==> src/rtl/uart_rx.sv <==
// uart_rx: oversampled UART receiver, 8 data bits LSB first, 1 stop bit, optional even parity.
//   i_clk        system clock, all state on rising edge
//   i_rst_n      asynchronous active-low reset (assert async, release sync)
//   i_uart_rx    asynchronous serial line, idle high
//   o_data       last good byte received
//   o_valid      one-cycle pulse, o_data holds a new good byte
//   o_busy       high while a frame is in progress (any state but IDLE)
//   o_frame_err  one-cycle pulse, stop bit sampled low
//   o_parity_err one-cycle pulse, parity mismatch (constant 0 without UART_RX_PARITY_EN)
// Define UART_RX_PARITY_EN to add one even-parity bit between data and stop.
module uart_rx #(
  parameter int CLKS_PER_BIT = 16
) (
  input  logic       i_clk,
  input  logic       i_rst_n,
  input  logic       i_uart_rx,
  output logic [7:0] o_data,
  output logic       o_valid,
  output logic       o_busy,
  output logic       o_frame_err,
  output logic       o_parity_err
);
  localparam int CW = $clog2(CLKS_PER_BIT);
  localparam logic [CW-1:0] HALF = CW'(CLKS_PER_BIT / 2 - 1);
  localparam logic [CW-1:0] LAST = CW'(CLKS_PER_BIT - 1);
`ifdef UART_RX_PARITY_EN
  typedef enum logic [2:0] {IDLE, START, DATA, PARITY, STOP, WAIT_IDLE} state_t;
`else
  typedef enum logic [2:0] {IDLE, START, DATA, STOP, WAIT_IDLE} state_t;
`endif
  state_t state_q, state_d;
  logic [1:0] sync_q, sync_d;
  logic [1:0] fill_q, fill_d;
  logic armed_q, armed_d;
  logic [CW-1:0] cnt_q, cnt_d;
  logic [2:0] bit_q, bit_d;
  logic [7:0] shift_q, shift_d;
  logic [7:0] data_q, data_d;
  logic valid_q, valid_d;
  logic ferr_q, ferr_d;
  logic rx_s;
  logic last;
`ifdef UART_RX_PARITY_EN
  logic par_bad_q, par_bad_d;
  logic perr_q, perr_d;
`endif
  assign rx_s = sync_q[1];
  assign last = cnt_q == LAST;
  always_comb begin
    state_d = state_q;
    sync_d  = {sync_q[0], i_uart_rx};
    // fill_q[1] marks that the synchronizer holds real line samples rather than reset values;
    // only then may a high rx_s arm start detection, so a line low at reset release is ignored.
    fill_d  = {fill_q[0], 1'b1};
    armed_d = armed_q | (fill_q[1] & rx_s);
    cnt_d   = (state_q == IDLE || state_q == WAIT_IDLE) ? '0 : cnt_q + 1'b1;
    bit_d   = bit_q;
    shift_d = shift_q;
    data_d  = data_q;
    valid_d = 1'b0;
    ferr_d  = 1'b0;
`ifdef UART_RX_PARITY_EN
    par_bad_d = par_bad_q;
    perr_d    = 1'b0;
`endif
    case (state_q)
      IDLE: state_d = (armed_q && !rx_s) ? START : IDLE;
      START: begin
        if (cnt_q == HALF) begin
          cnt_d   = '0;
          bit_d   = '0;
          state_d = rx_s ? IDLE : DATA;
        end
      end
      DATA: begin
        if (last) begin
          cnt_d   = '0;
          shift_d = {rx_s, shift_q[7:1]};
          bit_d   = bit_q + 1'b1;
`ifdef UART_RX_PARITY_EN
          state_d = (bit_q == 3'd7) ? PARITY : DATA;
`else
          state_d = (bit_q == 3'd7) ? STOP : DATA;
`endif
        end
      end
`ifdef UART_RX_PARITY_EN
      PARITY: begin
        if (last) begin
          cnt_d     = '0;
          par_bad_d = ^{shift_q, rx_s};
          state_d   = STOP;
        end
      end
`endif
      STOP: begin
        if (last) begin
          cnt_d   = '0;
          state_d = rx_s ? IDLE : WAIT_IDLE;
          ferr_d  = !rx_s;
`ifdef UART_RX_PARITY_EN
          perr_d  = rx_s && par_bad_q;
          valid_d = rx_s && !par_bad_q;
          data_d  = (rx_s && !par_bad_q) ? shift_q : data_q;
`else
          valid_d = rx_s;
          data_d  = rx_s ? shift_q : data_q;
`endif
        end
      end
      WAIT_IDLE: state_d = rx_s ? IDLE : WAIT_IDLE;
      default: state_d = IDLE;
    endcase
  end
  always_ff @(posedge i_clk or negedge i_rst_n) begin
    if (!i_rst_n) begin
      state_q <= IDLE;
      sync_q  <= 2'b11;
      fill_q  <= 2'b00;
      armed_q <= 1'b0;
      cnt_q   <= '0;
      bit_q   <= '0;
      shift_q <= '0;
      data_q  <= '0;
      valid_q <= 1'b0;
      ferr_q  <= 1'b0;
    end else begin
      state_q <= state_d;
      sync_q  <= sync_d;
      fill_q  <= fill_d;
      armed_q <= armed_d;
      cnt_q   <= cnt_d;
      bit_q   <= bit_d;
      shift_q <= shift_d;
      data_q  <= data_d;
      valid_q <= valid_d;
      ferr_q  <= ferr_d;
    end
  end
`ifdef UART_RX_PARITY_EN
  always_ff @(posedge i_clk or negedge i_rst_n) begin
    if (!i_rst_n) begin
      par_bad_q <= 1'b0;
      perr_q    <= 1'b0;
    end else begin
      par_bad_q <= par_bad_d;
      perr_q    <= perr_d;
    end
  end
  assign o_parity_err = perr_q;
`else
  assign o_parity_err = 1'b0;
`endif
  assign o_data      = data_q;
  assign o_valid     = valid_q;
  assign o_frame_err = ferr_q;
  assign o_busy      = state_q != IDLE;
endmodule

==> config.mk <==
export PLATFORM = asap7
export DESIGN_NAME = uart_rx
export DESIGN_NICKNAME = d
export VERILOG_FILES = /design/src/rtl/uart_rx.sv
export SDC_FILE = /design/constraint.sdc
export NUM_CORES = 1
export LEC_CHECK = 0
export BUFFER_PORTS_ARGS = -buffer_cell BUFx2_ASAP7_75t_R
export CELL_PAD_IN_SITES_DETAIL_PLACEMENT = 1
export CELL_PAD_IN_SITES_GLOBAL_PLACEMENT = 1
export CORE_AREA = 1 1 6.5 12
export CORNER = TC
export DETAILED_ROUTE_END_ITERATION = 7
export DIE_AREA = 0 0 7.5 13
export PLACE_DENSITY_LB_ADDON = 0.1
export SYNTH_ARGS = -nofsm -noshare
export SYNTH_HDL_FRONTEND = slang
export SYNTH_SLANG_ARGS = --single-unit
==> constraint.sdc <==
# times in ps, capacitances in fF
create_clock -name i_clk -period 210 [get_ports i_clk]
set_input_delay 31.5 -clock i_clk [delete_from_list [all_inputs] [get_ports i_clk]]
set_output_delay 31.5 -clock i_clk [all_outputs]
set_load 1 [all_outputs]
==> out/qor.txt, run 1 <==
final wirelength: 465 um
crit-path cells: BUFx3, INVx1, AND3x2, AND3x1, AO222x2
Post-Syn Instances: 145
total I/O pin count: 15
Die Y: 13 um
P_leak: 22.7 nW
TritonCTS Buffers: 5
clk_skew: 3.23 ps
hold crit path type: in -> async
area occupied by multi-input gates: 8.81 um^2
Final Util: 0.518
Yosys top cell area share: 0.553
1st-pass router iterations: 2
Final nets: 223
final count of negative-setup-slack endpoints: 22
Syn Std Cell Area: 22.6 um^2
Core Area: 58.9 um^2
WS Path Type: reg -> reg
CP bufs+invs: 2
pre-CTS setup slack: -38.3 ps
die outline area: 97.5 um^2
H-tree levels: 2
placed cell area: 28.2 um^2
Post-DP HPWL: 357 um
share of cells above drive strength 1: 0.379
post-synth top area cell: DFFASRHQNx1
Top delay family on crit path: simple AND/OR/NAND/NOR gates
register area share after synthesis: 0.553
RSZ-0062 raised after global routing: true
endpoint class of the critical path: register
grt ovf: 0
Placed Instances: 282
syn avg cell area: 0.156 um^2
Skew-Pair Late Insertion Delay: 54 ps
global-route usage over all layers: 0.0642
commonest cells in the synthesized netlist: DFFASRHQNx1 (33), INVx1 (23), AND2x2 (14)
via-per-instance ratio: 5.02
Synth Register Bits: 33
post-route cell area: 30.5 um^2
YS warnings: 1
failing checks: negative setup slack
number of global-route vias before repair: 1588
largest net degree at the start of global routing: 24
per-cell routed wire length: 1.56 um
Critical-path top delay cell: DFFASRHQNx1
Clock Path Buffers: 2
worst setup margin: -26.6 ps
post-route clock period utilization: 1.13
fmax: 4230 MHz
overall power: 0.586 mW
Slew headroom: 0.772
Filler Cell Count: 409
first-pass GRT wire length: 768 um
worst path required time: 246 ps
initial detailed-routing violation count: 23
CP arrival: 273 ps
Min Hold Slack: 7.99 ps
synthesis-to-finish area growth: 34.9%
VDD IR-drop max: 9540 uV
fin. max-slew vios: 0
# DRC: 0
setup TNS: -358 ps
CP max FO: 6
asr flop ratio synth: 1.00
worst-margin pin slew: 73.0 ps
Worst path max stage delay: 66 ps
IO Port Bufs: 13
CTS tree: done
root cell of the clock tree: BUFx4
Final Hold Fails: 0
max-cap violation count: 0
Placer Congestion: 0.522
synth unique cells: 25
Reg clk slew, reported paths: 19 ps
num rows: 40
count leader, synth: DFFASRHQNx1
CTS Sinks: 33
initial core utilization: 0.384
Layout Cells excl Fill: 299
sequential cell area: 12.5 um^2
Die W: 7.50 um
status: complete, but fails checks
DR vias: 1502
Worst setup SP type: register
diode count: 0
Most used DFF post-synth: DFFASRHQNx1
min cycle time layout: 237 ps
power density cells: 19200 nW/um^2
antenna viol nets, final: 0
synth top area cells: DFFASRHQNx1 (55%), AND2x2 (5.4%), OA21x2 (5.0%), NAND2x1 (4.6%), INVx1 (4.4%)
## cell type report
cell class	count	area share
sequential	33	0.410
tap	80	0.0765
inverter	23	0.0335
clock buffer	6	0.0234
tie	35	0.0502
multi-input combinational	81	0.289
timing repair buffer	41	0.118
## cell usage in the layout (no fill, tap or decap), types with 2 or more instances in the layout
master / synthesis / layout
OR3x1: 2 / 2
AO21x1: 3 / 3
DFFASRHQNx1: 33 / 33
INVx1: 23 / 22
AND2x2: 14 / 11
BUFx6f: 3 / 4
BUFx2: 1 / 16
AND3x1: 8 / 7
OR4x2: 0 / 2
AND2x4: 0 / 3
TIEHIx1: 1 / 34
AOI21x1: 8 / 8
OAI21x1: 2 / 2
NOR2x1: 6 / 5
BUFx3: 3 / 21
NAND2x1: 12 / 11
AO222x2: 2 / 2
OR4x1: 4 / 3
AND4x1: 2 / 2
BUFx4: 0 / 5
OA21x2: 11 / 11
## tightest hold or removal path, stage by stage
cell	delay [ps]
BUFx2	13
BUFx2	17
BUFx2	33
## logic make-up (layout without fill, tap and decap cells)
logic type / Yosys count / after routing / synth area share
AOI/OAI and AO/OA: 28 / 28 / 0.142
xor gates and xnor gates: 1 / 1 / 0.00709
buffers and inverters: 30 / 70 / 0.0787
DFF: 33 / 33 / 0.553
other: 2 / 35 / 0.00387
and+or+nand+nor: 51 / 52 / 0.215
## path summary, 6_finish.rpt
check / depth (start not counted) / end / slack [ps] / from
setup / recovery: 5 / bit_q[2] / -27 / state_q[1]
hold / removal: 3 / state_q[1] / 8 / i_rst_n
setup reg to reg: 5 / bit_q[2] / -27 / state_q[1]
hold reg to reg: 1 / fill_q[1] / 49 / fill_q[0]
max in group asynchronous: 3 / sync_q[0] / 165 / i_rst_n
min in group i_clk: 3 / sync_q[0] / 11 / i_uart_rx
## power by group
group	total (mW)	internal (mW)	switching [mW]
clock network	0.119	0.0629	0.0560
logic	0.283	0.144	0.139
registers	0.184	0.164	0.0199
total	0.586	0.371	0.214
## layer usage
layer / global-route usage / wire (um)
M6: 0 / 0
M4: 0.0163 / 15
M3: 0.163 / 289
M5: 0.0305 / 19
M7: 0 / 0
M2: 0.0974 / 139
## registers in the layout, summed over array words and instances, names as in the netlist
| register | flops |
|---|---|
| o_frame_err | 1 |
| sync_q | 2 |
| state_q | 3 |
| armed_q | 1 |
| fill_q | 2 |
| bit_q | 3 |
| o_valid | 1 |
| cnt_q | 4 |
| shift_q | 8 |
| o_data | 8 |
## timing repair
item / CTS / global route
setup buffers: 6 / 1
pin swaps: 6 / 4
gates resized for setup: 9 / 4
hold buffers: 4 / 0
gates cloned: 1 / 0
setup endpoints to repair: 23 / 24
endpoints found under the hold margin: 11 / 0
Power figures use the tool's default switching activity.
==> inputs of run 2 (changes only) <==
CORE_AREA = 1 1 6.3 11.6   (was 1 1 6.5 12)
DIE_AREA = 0 0 7.3 12.6   (was 0 0 7.5 13)
PLACE_DENSITY_LB_ADDON = 0.15   (was 0.1)
RECOVER_POWER = 100   (was default)
==> run 2 against run 1 <==
Net effect: the run still ends with negative setup slack unresolved; critical endpoint is now shift_q[3]; largest cell class unchanged; critical path depth decreased by 1; fmax increased by 0.96%; cell area increased by 4.2%; clock skew increased by 1.2 ps; highest routed layer unchanged; worst hold slack improved by 2.3 ps; count of clock-buffer cells in the layout increased by 1; utilization increased by 7.4 points; flip-flop and latch count unchanged.
==> out/qor.txt, run 2 (synthesis results as in run 1) <==
Combinational Power Share: 0.526 (was 0.483)
die outline area: 92.0 um^2 (was 97.5 um^2)
diode count: 0 (unchanged)
share of cells above drive strength 1: 0.424 (was 0.379)
largest net degree at the start of global routing: 34 (was 24)
clk_skew: 4.41 ps (was 3.23 ps)
CTS tree: done (unchanged)
Reg2Reg Depth: 4 (was 5)
most common cell after layout, fill and taps aside: TIEHIx1 (unchanged)
Int Pwr: 0.373 mW (was 0.371 mW)
post-route clock period utilization: 1.12 (was 1.13)
Sw Ratio: 0.392 (was 0.366)
H-tree levels: 2 (unchanged)
min cycle time layout: 234 ps (was 237 ps)
endpoint class of the critical path: register (unchanged)
sequential cell area: 12.5 um^2 (unchanged)
HP Start: i_uart_rx
status: complete, but fails checks (unchanged)
per-cell routed wire length: 1.62 um (was 1.56 um)
Final Util: 0.591 (was 0.518)
antenna viol nets, final: 0 (unchanged)
Die W: 7.30 um (was 7.50 um)
grt ovf: 0 (unchanged)
VDD IR-drop max: 6430 uV (was 9540 uV)
Layout Cells excl Fill: 300 (was 299)
synthesis-to-finish area growth: 40.6% (was 34.9%)
Skew-Pair Late Insertion Delay: 52 ps (was 54 ps)
num rows: 38 (was 40)
final count of negative-setup-slack endpoints: 22 (unchanged)
number of global-route vias before repair: 1615 (was 1588)
Placer Congestion: 0.526 (was 0.522)
Final Hold Fails: 0 (unchanged)
grt M4 use: 0.0211 (was 0.0163)
M2 GRT Util: 0.111 (was 0.0974)
Filler Cell Count: 390 (was 409)
failing checks: negative setup slack (unchanged)
# DRC: 0 (unchanged)
Final nets: 226 (was 223)
crit path from: cnt_q[2] (was state_q[1])
Core Area: 53.7 um^2 (was 58.9 um^2)
CP max FO: 5 (was 6)
Worst Hold Path EP: sync_q[0]
1st-pass router iterations: 2 (unchanged)
worst setup margin: -24.4 ps (was -26.6 ps)
hold crit path type: in -> reg (was in -> async)
Post-DP HPWL: 306 um (was 357 um)
via-per-instance ratio: 5.13 (was 5.02)
power density cells: 19300 nW/um^2 (was 19200 nW/um^2)
first-pass GRT wire length: 747 um (was 768 um)
Worst Hold Depth: 3
P_leak: 24.5 nW (was 22.7 nW)
CP arrival: 269 ps (was 273 ps)
fmax: 4270 MHz (was 4230 MHz)
fin. max-slew vios: 0 (unchanged)
Clk pwr share: 0.176 (was 0.203)
Worst setup SP type: register (unchanged)
global-route usage over all layers: 0.0656 (was 0.0642)
max-cap violation count: 0 (unchanged)
WS Path Type: reg -> reg (unchanged)
Flop pwr share: 0.298 (was 0.314)
Min Hold Slack: 10.3 ps (was 7.99 ps)
Slew headroom: 0.542 (was 0.772)
initial core utilization: 0.421 (was 0.384)
NetSw: 0.241 mW (was 0.214 mW)
TritonCTS Buffers: 5 (unchanged)
worst path required time: 244 ps (was 246 ps)
Reg clk slew, reported paths: 30 ps (was 19 ps)
worst-margin pin slew: 147 ps (was 73.0 ps)
commonest cells after routing, fill and taps aside: TIEHIx1 (34), DFFASRHQNx1 (33), BUFx2 (24) (was TIEHIx1 (34), DFFASRHQNx1 (33), INVx1 (22))
root cell of the clock tree: BUFx2 (was BUFx4)
RSZ-0062 raised after global routing: true (unchanged)
final wirelength: 487 um (was 465 um)
GRT busiest layer: M3 (unchanged)
Die Y: 12.6 um (was 13 um)
reg2reg start: cnt_q[2] (was state_q[1])
total I/O pin count: 15 (unchanged)
Placed Instances: 276 (was 282)
reg2reg end: shift_q[3] (was bit_q[2])
Clock Path Buffers: 2 (unchanged)
initial detailed-routing violation count: 38 (was 23)
M3 Track Usage GR: 0.153 (was 0.163)
IO Port Bufs: 13 (unchanged)
CTS Sinks: 33 (unchanged)
FF-to-FF setup slack: -24 ps (was -27 ps)
area occupied by multi-input gates: 9.91 um^2 (was 8.81 um^2)
DR vias: 1539 (was 1502)
==> run 2: changes by cell type in the layout (fill, tap and decap cells not counted), moves of 2 or more <==
cell | previous run | this run
BUFx2 | 16 | 24
BUFx4 | 5 | 0
INVx1 | 22 | 18
AND5x2 | 1 | 4
INVx2 | 1 | 4
AND2x2 | 11 | 9
AND2x4 | 3 | 5
AND3x1 | 7 | 5
AND3x4 | 0 | 2
BUFx3 | 21 | 19
==> run 2: metal layers <==
metal  up-vias  wire length, um
M7           -                0
M6           0                0
M5           0               14
M4          15               20
M3          51              311
M2         875              140
M1         598                -
==> run 2: area by class of cell <==
cell class | count | share of cell area
flip-flops and latches | 33 | 0.394
tie cells | 35 | 0.0482
inverters | 23 | 0.0349
repair buffers | 42 | 0.120
well taps | 76 | 0.0697
clock inverters | 1 | 0.00229
multi-input cells | 83 | 0.312
clock buffers | 7 | 0.0193
==> run 2: timing repair <==
item	CTS	global route
pin swaps	6	10
endpoints found under the hold margin	1	9
setup endpoints to repair	22	25
setup buffers	5	6
cloned	2	1
gates resized for setup	10	21
hold buffers	2	1
==> run 2: power groups by stage <==
stage	combinational, mW	sequential, mW	clock, mW
after global routing	0.334	0.184	0.117
after CTS	0.275	0.182	0.110
after detailed placement	0.235	0.193	0
after global placement	0.230	0.192	0
after floorplan	0.175	0.189	0
final	0.323	0.183	0.108
==> run 2: through the flow <==
stage          cell area [um^2]  setup slack, ps  setup TNS [ps]  total power, mW
5_1_grt                    31.8            -28.4            -416            0.636
3_5_place_dp               27.9            -29.4            -479            0.428
3_3_place_gp               27.9            -23.5            -404            0.422
4_1_cts                    29.9            -21.9            -342            0.567
2_1_floorplan              24.1            -23.8            -317            0.364
6_report                   31.8            -24.4            -320            0.614
==> run 2: critical path: stages, from the launching register on <==
cell,delay (ps)
DFFASRHQNx1,66
OR4x1,51
OR4x2,58
AND2x2,28
AOI21x1,12
==> run 2: worst max-delay path by stage <==
| stage | end | slack, ps | cells after the start |
|---|---|---|---|
| 2_1_floorplan | shift_q[6] | -24 | 6 |
| 3_3_place_gp | o_data[6] | -24 | 4 |
| 3_5_place_dp | shift_q[1] | -29 | 4 |
| 4_1_cts | bit_q[2] | -22 | 6 |
| 5_1_grt | o_busy | -28 | 4 |
| 6_report | shift_q[3] | -24 | 4 |
==> inputs of run 3 (changes only) <==
CORE_AREA = 2.5 2.5 7.7 12.9   (was 1 1 6.3 11.6)
CTS_BUF_LIST = BUFx2_ASAP7_75t_R   (was default)
DIE_AREA = 0 0 10.2 15.4   (was 0 0 7.3 12.6)
SKIP_LAST_GASP = 1   (was default)
==> run 3 against run 2 <==
Net effect: the flow finishes with violations (negative hold slack, negative setup slack); global-route usage down 2.8 points; first-iteration DRC count decreased by 74%; utilization is 1.3 points higher; flip-flop and latch count did not move; combinational power down 2%; fmax grew 1.6%; largest cell class unchanged.
==> out/qor.txt, run 3 (synthesis results as in run 1) <==
total I/O pin count: 15 (unchanged)
CTS tree: done (unchanged)
diode count: 0 (unchanged)
Die W: 10.2 um (was 7.30 um)
fin. max-slew vios: 0 (unchanged)
post-route clock period utilization: 1.10 (was 1.12)
initial detailed-routing violation count: 10 (was 38)
Reg clk slew, reported paths: 31 ps (was 30 ps)
worst path required time: 245 ps (was 244 ps)
Worst setup SP type: register (unchanged)
Clock Path Buffers: 2 (unchanged)
Sw Ratio: 0.399 (was 0.392)
per-cell routed wire length: 1.65 um (was 1.62 um)
VDD IR-drop max: 6430 uV (about the same)
worst-margin pin slew: 145 ps (was 147 ps)
share of cells above drive strength 1: 0.401 (was 0.424)
CTS Sinks: 33 (unchanged)
antenna viol nets, final: 0 (unchanged)
die outline area: 157 um^2 (was 92.0 um^2)
RSZ-0062 raised after global routing: true (unchanged)
reg2reg start: cnt_q[3] (was cnt_q[2])
Slew headroom: 0.547 (was 0.542)
1st-pass router iterations: 2 (unchanged)
Flop pwr share: 0.309 (was 0.298)
hold crit path type: in -> async (was in -> reg)
Reg2Reg Depth: 4 (unchanged)
Combinational Power Share: 0.532 (was 0.526)
global-route usage over all layers: 0.0378 (was 0.0656)
most common cell after layout, fill and taps aside: TIEHIx1 (unchanged)
via-per-instance ratio: 5.11 (was 5.13)
IO Port Bufs: 13 (unchanged)
power density cells: 19100 nW/um^2 (was 19300 nW/um^2)
Final nets: 224 (was 226)
H-tree levels: 2 (unchanged)
status: complete, but fails checks (unchanged)
number of global-route vias before repair: 1538 (was 1615)
failing checks: negative hold slack, negative setup slack (was negative setup slack)
TritonCTS Buffers: 5 (unchanged)
max-cap violation count: 0 (unchanged)
endpoint class of the critical path: register (unchanged)
Die Y: 15.4 um (was 12.6 um)
clk_skew: 4.76 ps (was 4.41 ps)
reg2reg end: shift_q[0] (was shift_q[3])
Skew-Pair Late Insertion Delay: 51 ps (was 52 ps)
CP arrival: 265 ps (was 269 ps)
# DRC: 0 (unchanged)
Clk pwr share: 0.159 (was 0.176)
Post-DP HPWL: 339 um (was 306 um)
final wirelength: 489 um (was 487 um)
largest net degree at the start of global routing: 34 (unchanged)
fmax: 4340 MHz (was 4270 MHz)
synthesis-to-finish area growth: 36.9% (was 40.6%)
CP max FO: 5 (unchanged)
worst setup margin: -20.7 ps (was -24.4 ps)
Final Hold Fails: 2 (was 0)
final count of negative-setup-slack endpoints: 23 (was 22)
initial core utilization: 0.441 (was 0.421)
FF-to-FF setup slack: -21 ps (was -24 ps)
min cycle time layout: 231 ps (was 234 ps)
NetSw: 0.236 mW (was 0.241 mW)
Int Pwr: 0.356 mW (was 0.373 mW)
commonest cells after routing, fill and taps aside: TIEHIx1 (34), DFFASRHQNx1 (33), BUFx2 (21) (was TIEHIx1 (34), DFFASRHQNx1 (33), BUFx2 (24))
Min Hold Slack: -1.29 ps (was 10.3 ps)
DR vias: 1512 (was 1539)
root cell of the clock tree: BUFx2 (unchanged)
grt ovf: 0 (unchanged)
num rows: 37 (was 38)
overall power: 0.593 mW (was 0.614 mW)
Placer Congestion: 0.495 (was 0.526)
Final Util: 0.604 (was 0.591)
WS Path Type: reg -> reg (unchanged)
Core Area: 51.2 um^2 (was 53.7 um^2)
first-pass GRT wire length: 752 um (was 747 um)
P_leak: 23.1 nW (was 24.5 nW)
Filler Cell Count: 373 (was 390)
[run 3: cell type report]
| class | count | area, um^2 | area share |
|---|---|---|---|
| tie | 35 | 1.53 | 0.0495 |
| inverter | 23 | 1.08 | 0.0349 |
| multi-input combinational | 83 | 9.54 | 0.308 |
| tap | 74 | 2.16 | 0.0697 |
| timing repair buffer | 40 | 3.57 | 0.115 |
| clock buffer | 6 | 0.437 | 0.0141 |
| sequential | 33 | 12.5 | 0.404 |
| clock inverter | 2 | 0.131 | 0.00424 |
[run 3: worst max-delay path, cell delays in order, from the launching register on]
cell         delay [ps]
DFFASRHQNx1          67
OR4x1                50
OR4x1                54
AND2x2               31
AOI21x1              11
[run 3: worst max path at each step]
| stage | slack (ps) | start | endpoint |
|---|---|---|---|
| floorplan | -24 | cnt_q[0] | shift_q[6] |
| global placement | -25 | cnt_q[3] | shift_q[5] |
| detailed placement | -30 | cnt_q[3] | shift_q[6] |
| CTS | -20 | state_q[0] | o_busy |
| global route | -26 | cnt_q[2] | shift_q[2] |
| finish | -21 | cnt_q[3] | shift_q[0] |
[run 3: per-layer routing]
metal	global-route usage	routed length, um	vias up
M6	0	0	0
M1	-	-	594
M2	0.0589	147	852
M3	0.0968	307	53
M7	0	0	-
M4	0.0121	24	13
M5	0.0106	8	0
[run 3: timing repair]
action | in CTS | in global routing
endpoints found under the setup margin | 24 | 26
setup buffers | 8 | 2
hold buffers | 2 | 0
gates cloned | 2 | 1
pin swaps | 6 | 15
resized for setup | 15 | 11
endpoints found under the hold margin | 1 | 0
[run 3: power by group through the flow]
stage / clock network (mW) / logic [mW] / registers, mW
after floorplan: 0 / 0.175 / 0.189
after global placement: 0 / 0.225 / 0.191
after detailed placement: 0 / 0.230 / 0.192
after CTS: 0.0956 / 0.290 / 0.183
after global routing: 0.101 / 0.327 / 0.185
final: 0.0944 / 0.315 / 0.183
[run 3: stage by stage]
step | instances | setup TNS, ps | instance area (um^2) | worst slack [ps] | hold slack, ps
2_1_floorplan | 178 | -317 | 24.1 | -23.8 | 4.83
3_3_place_gp | 274 | -426 | 27.8 | -25.1 | 37.0
3_5_place_dp | 274 | -503 | 27.8 | -29.6 | 37.1
4_1_cts | 293 | -327 | 30.1 | -20.2 | 0.673
5_1_grt | 296 | -435 | 31.0 | -26.2 | 1.54
6_report | 296 | -314 | 31.0 | -20.7 | -1.29
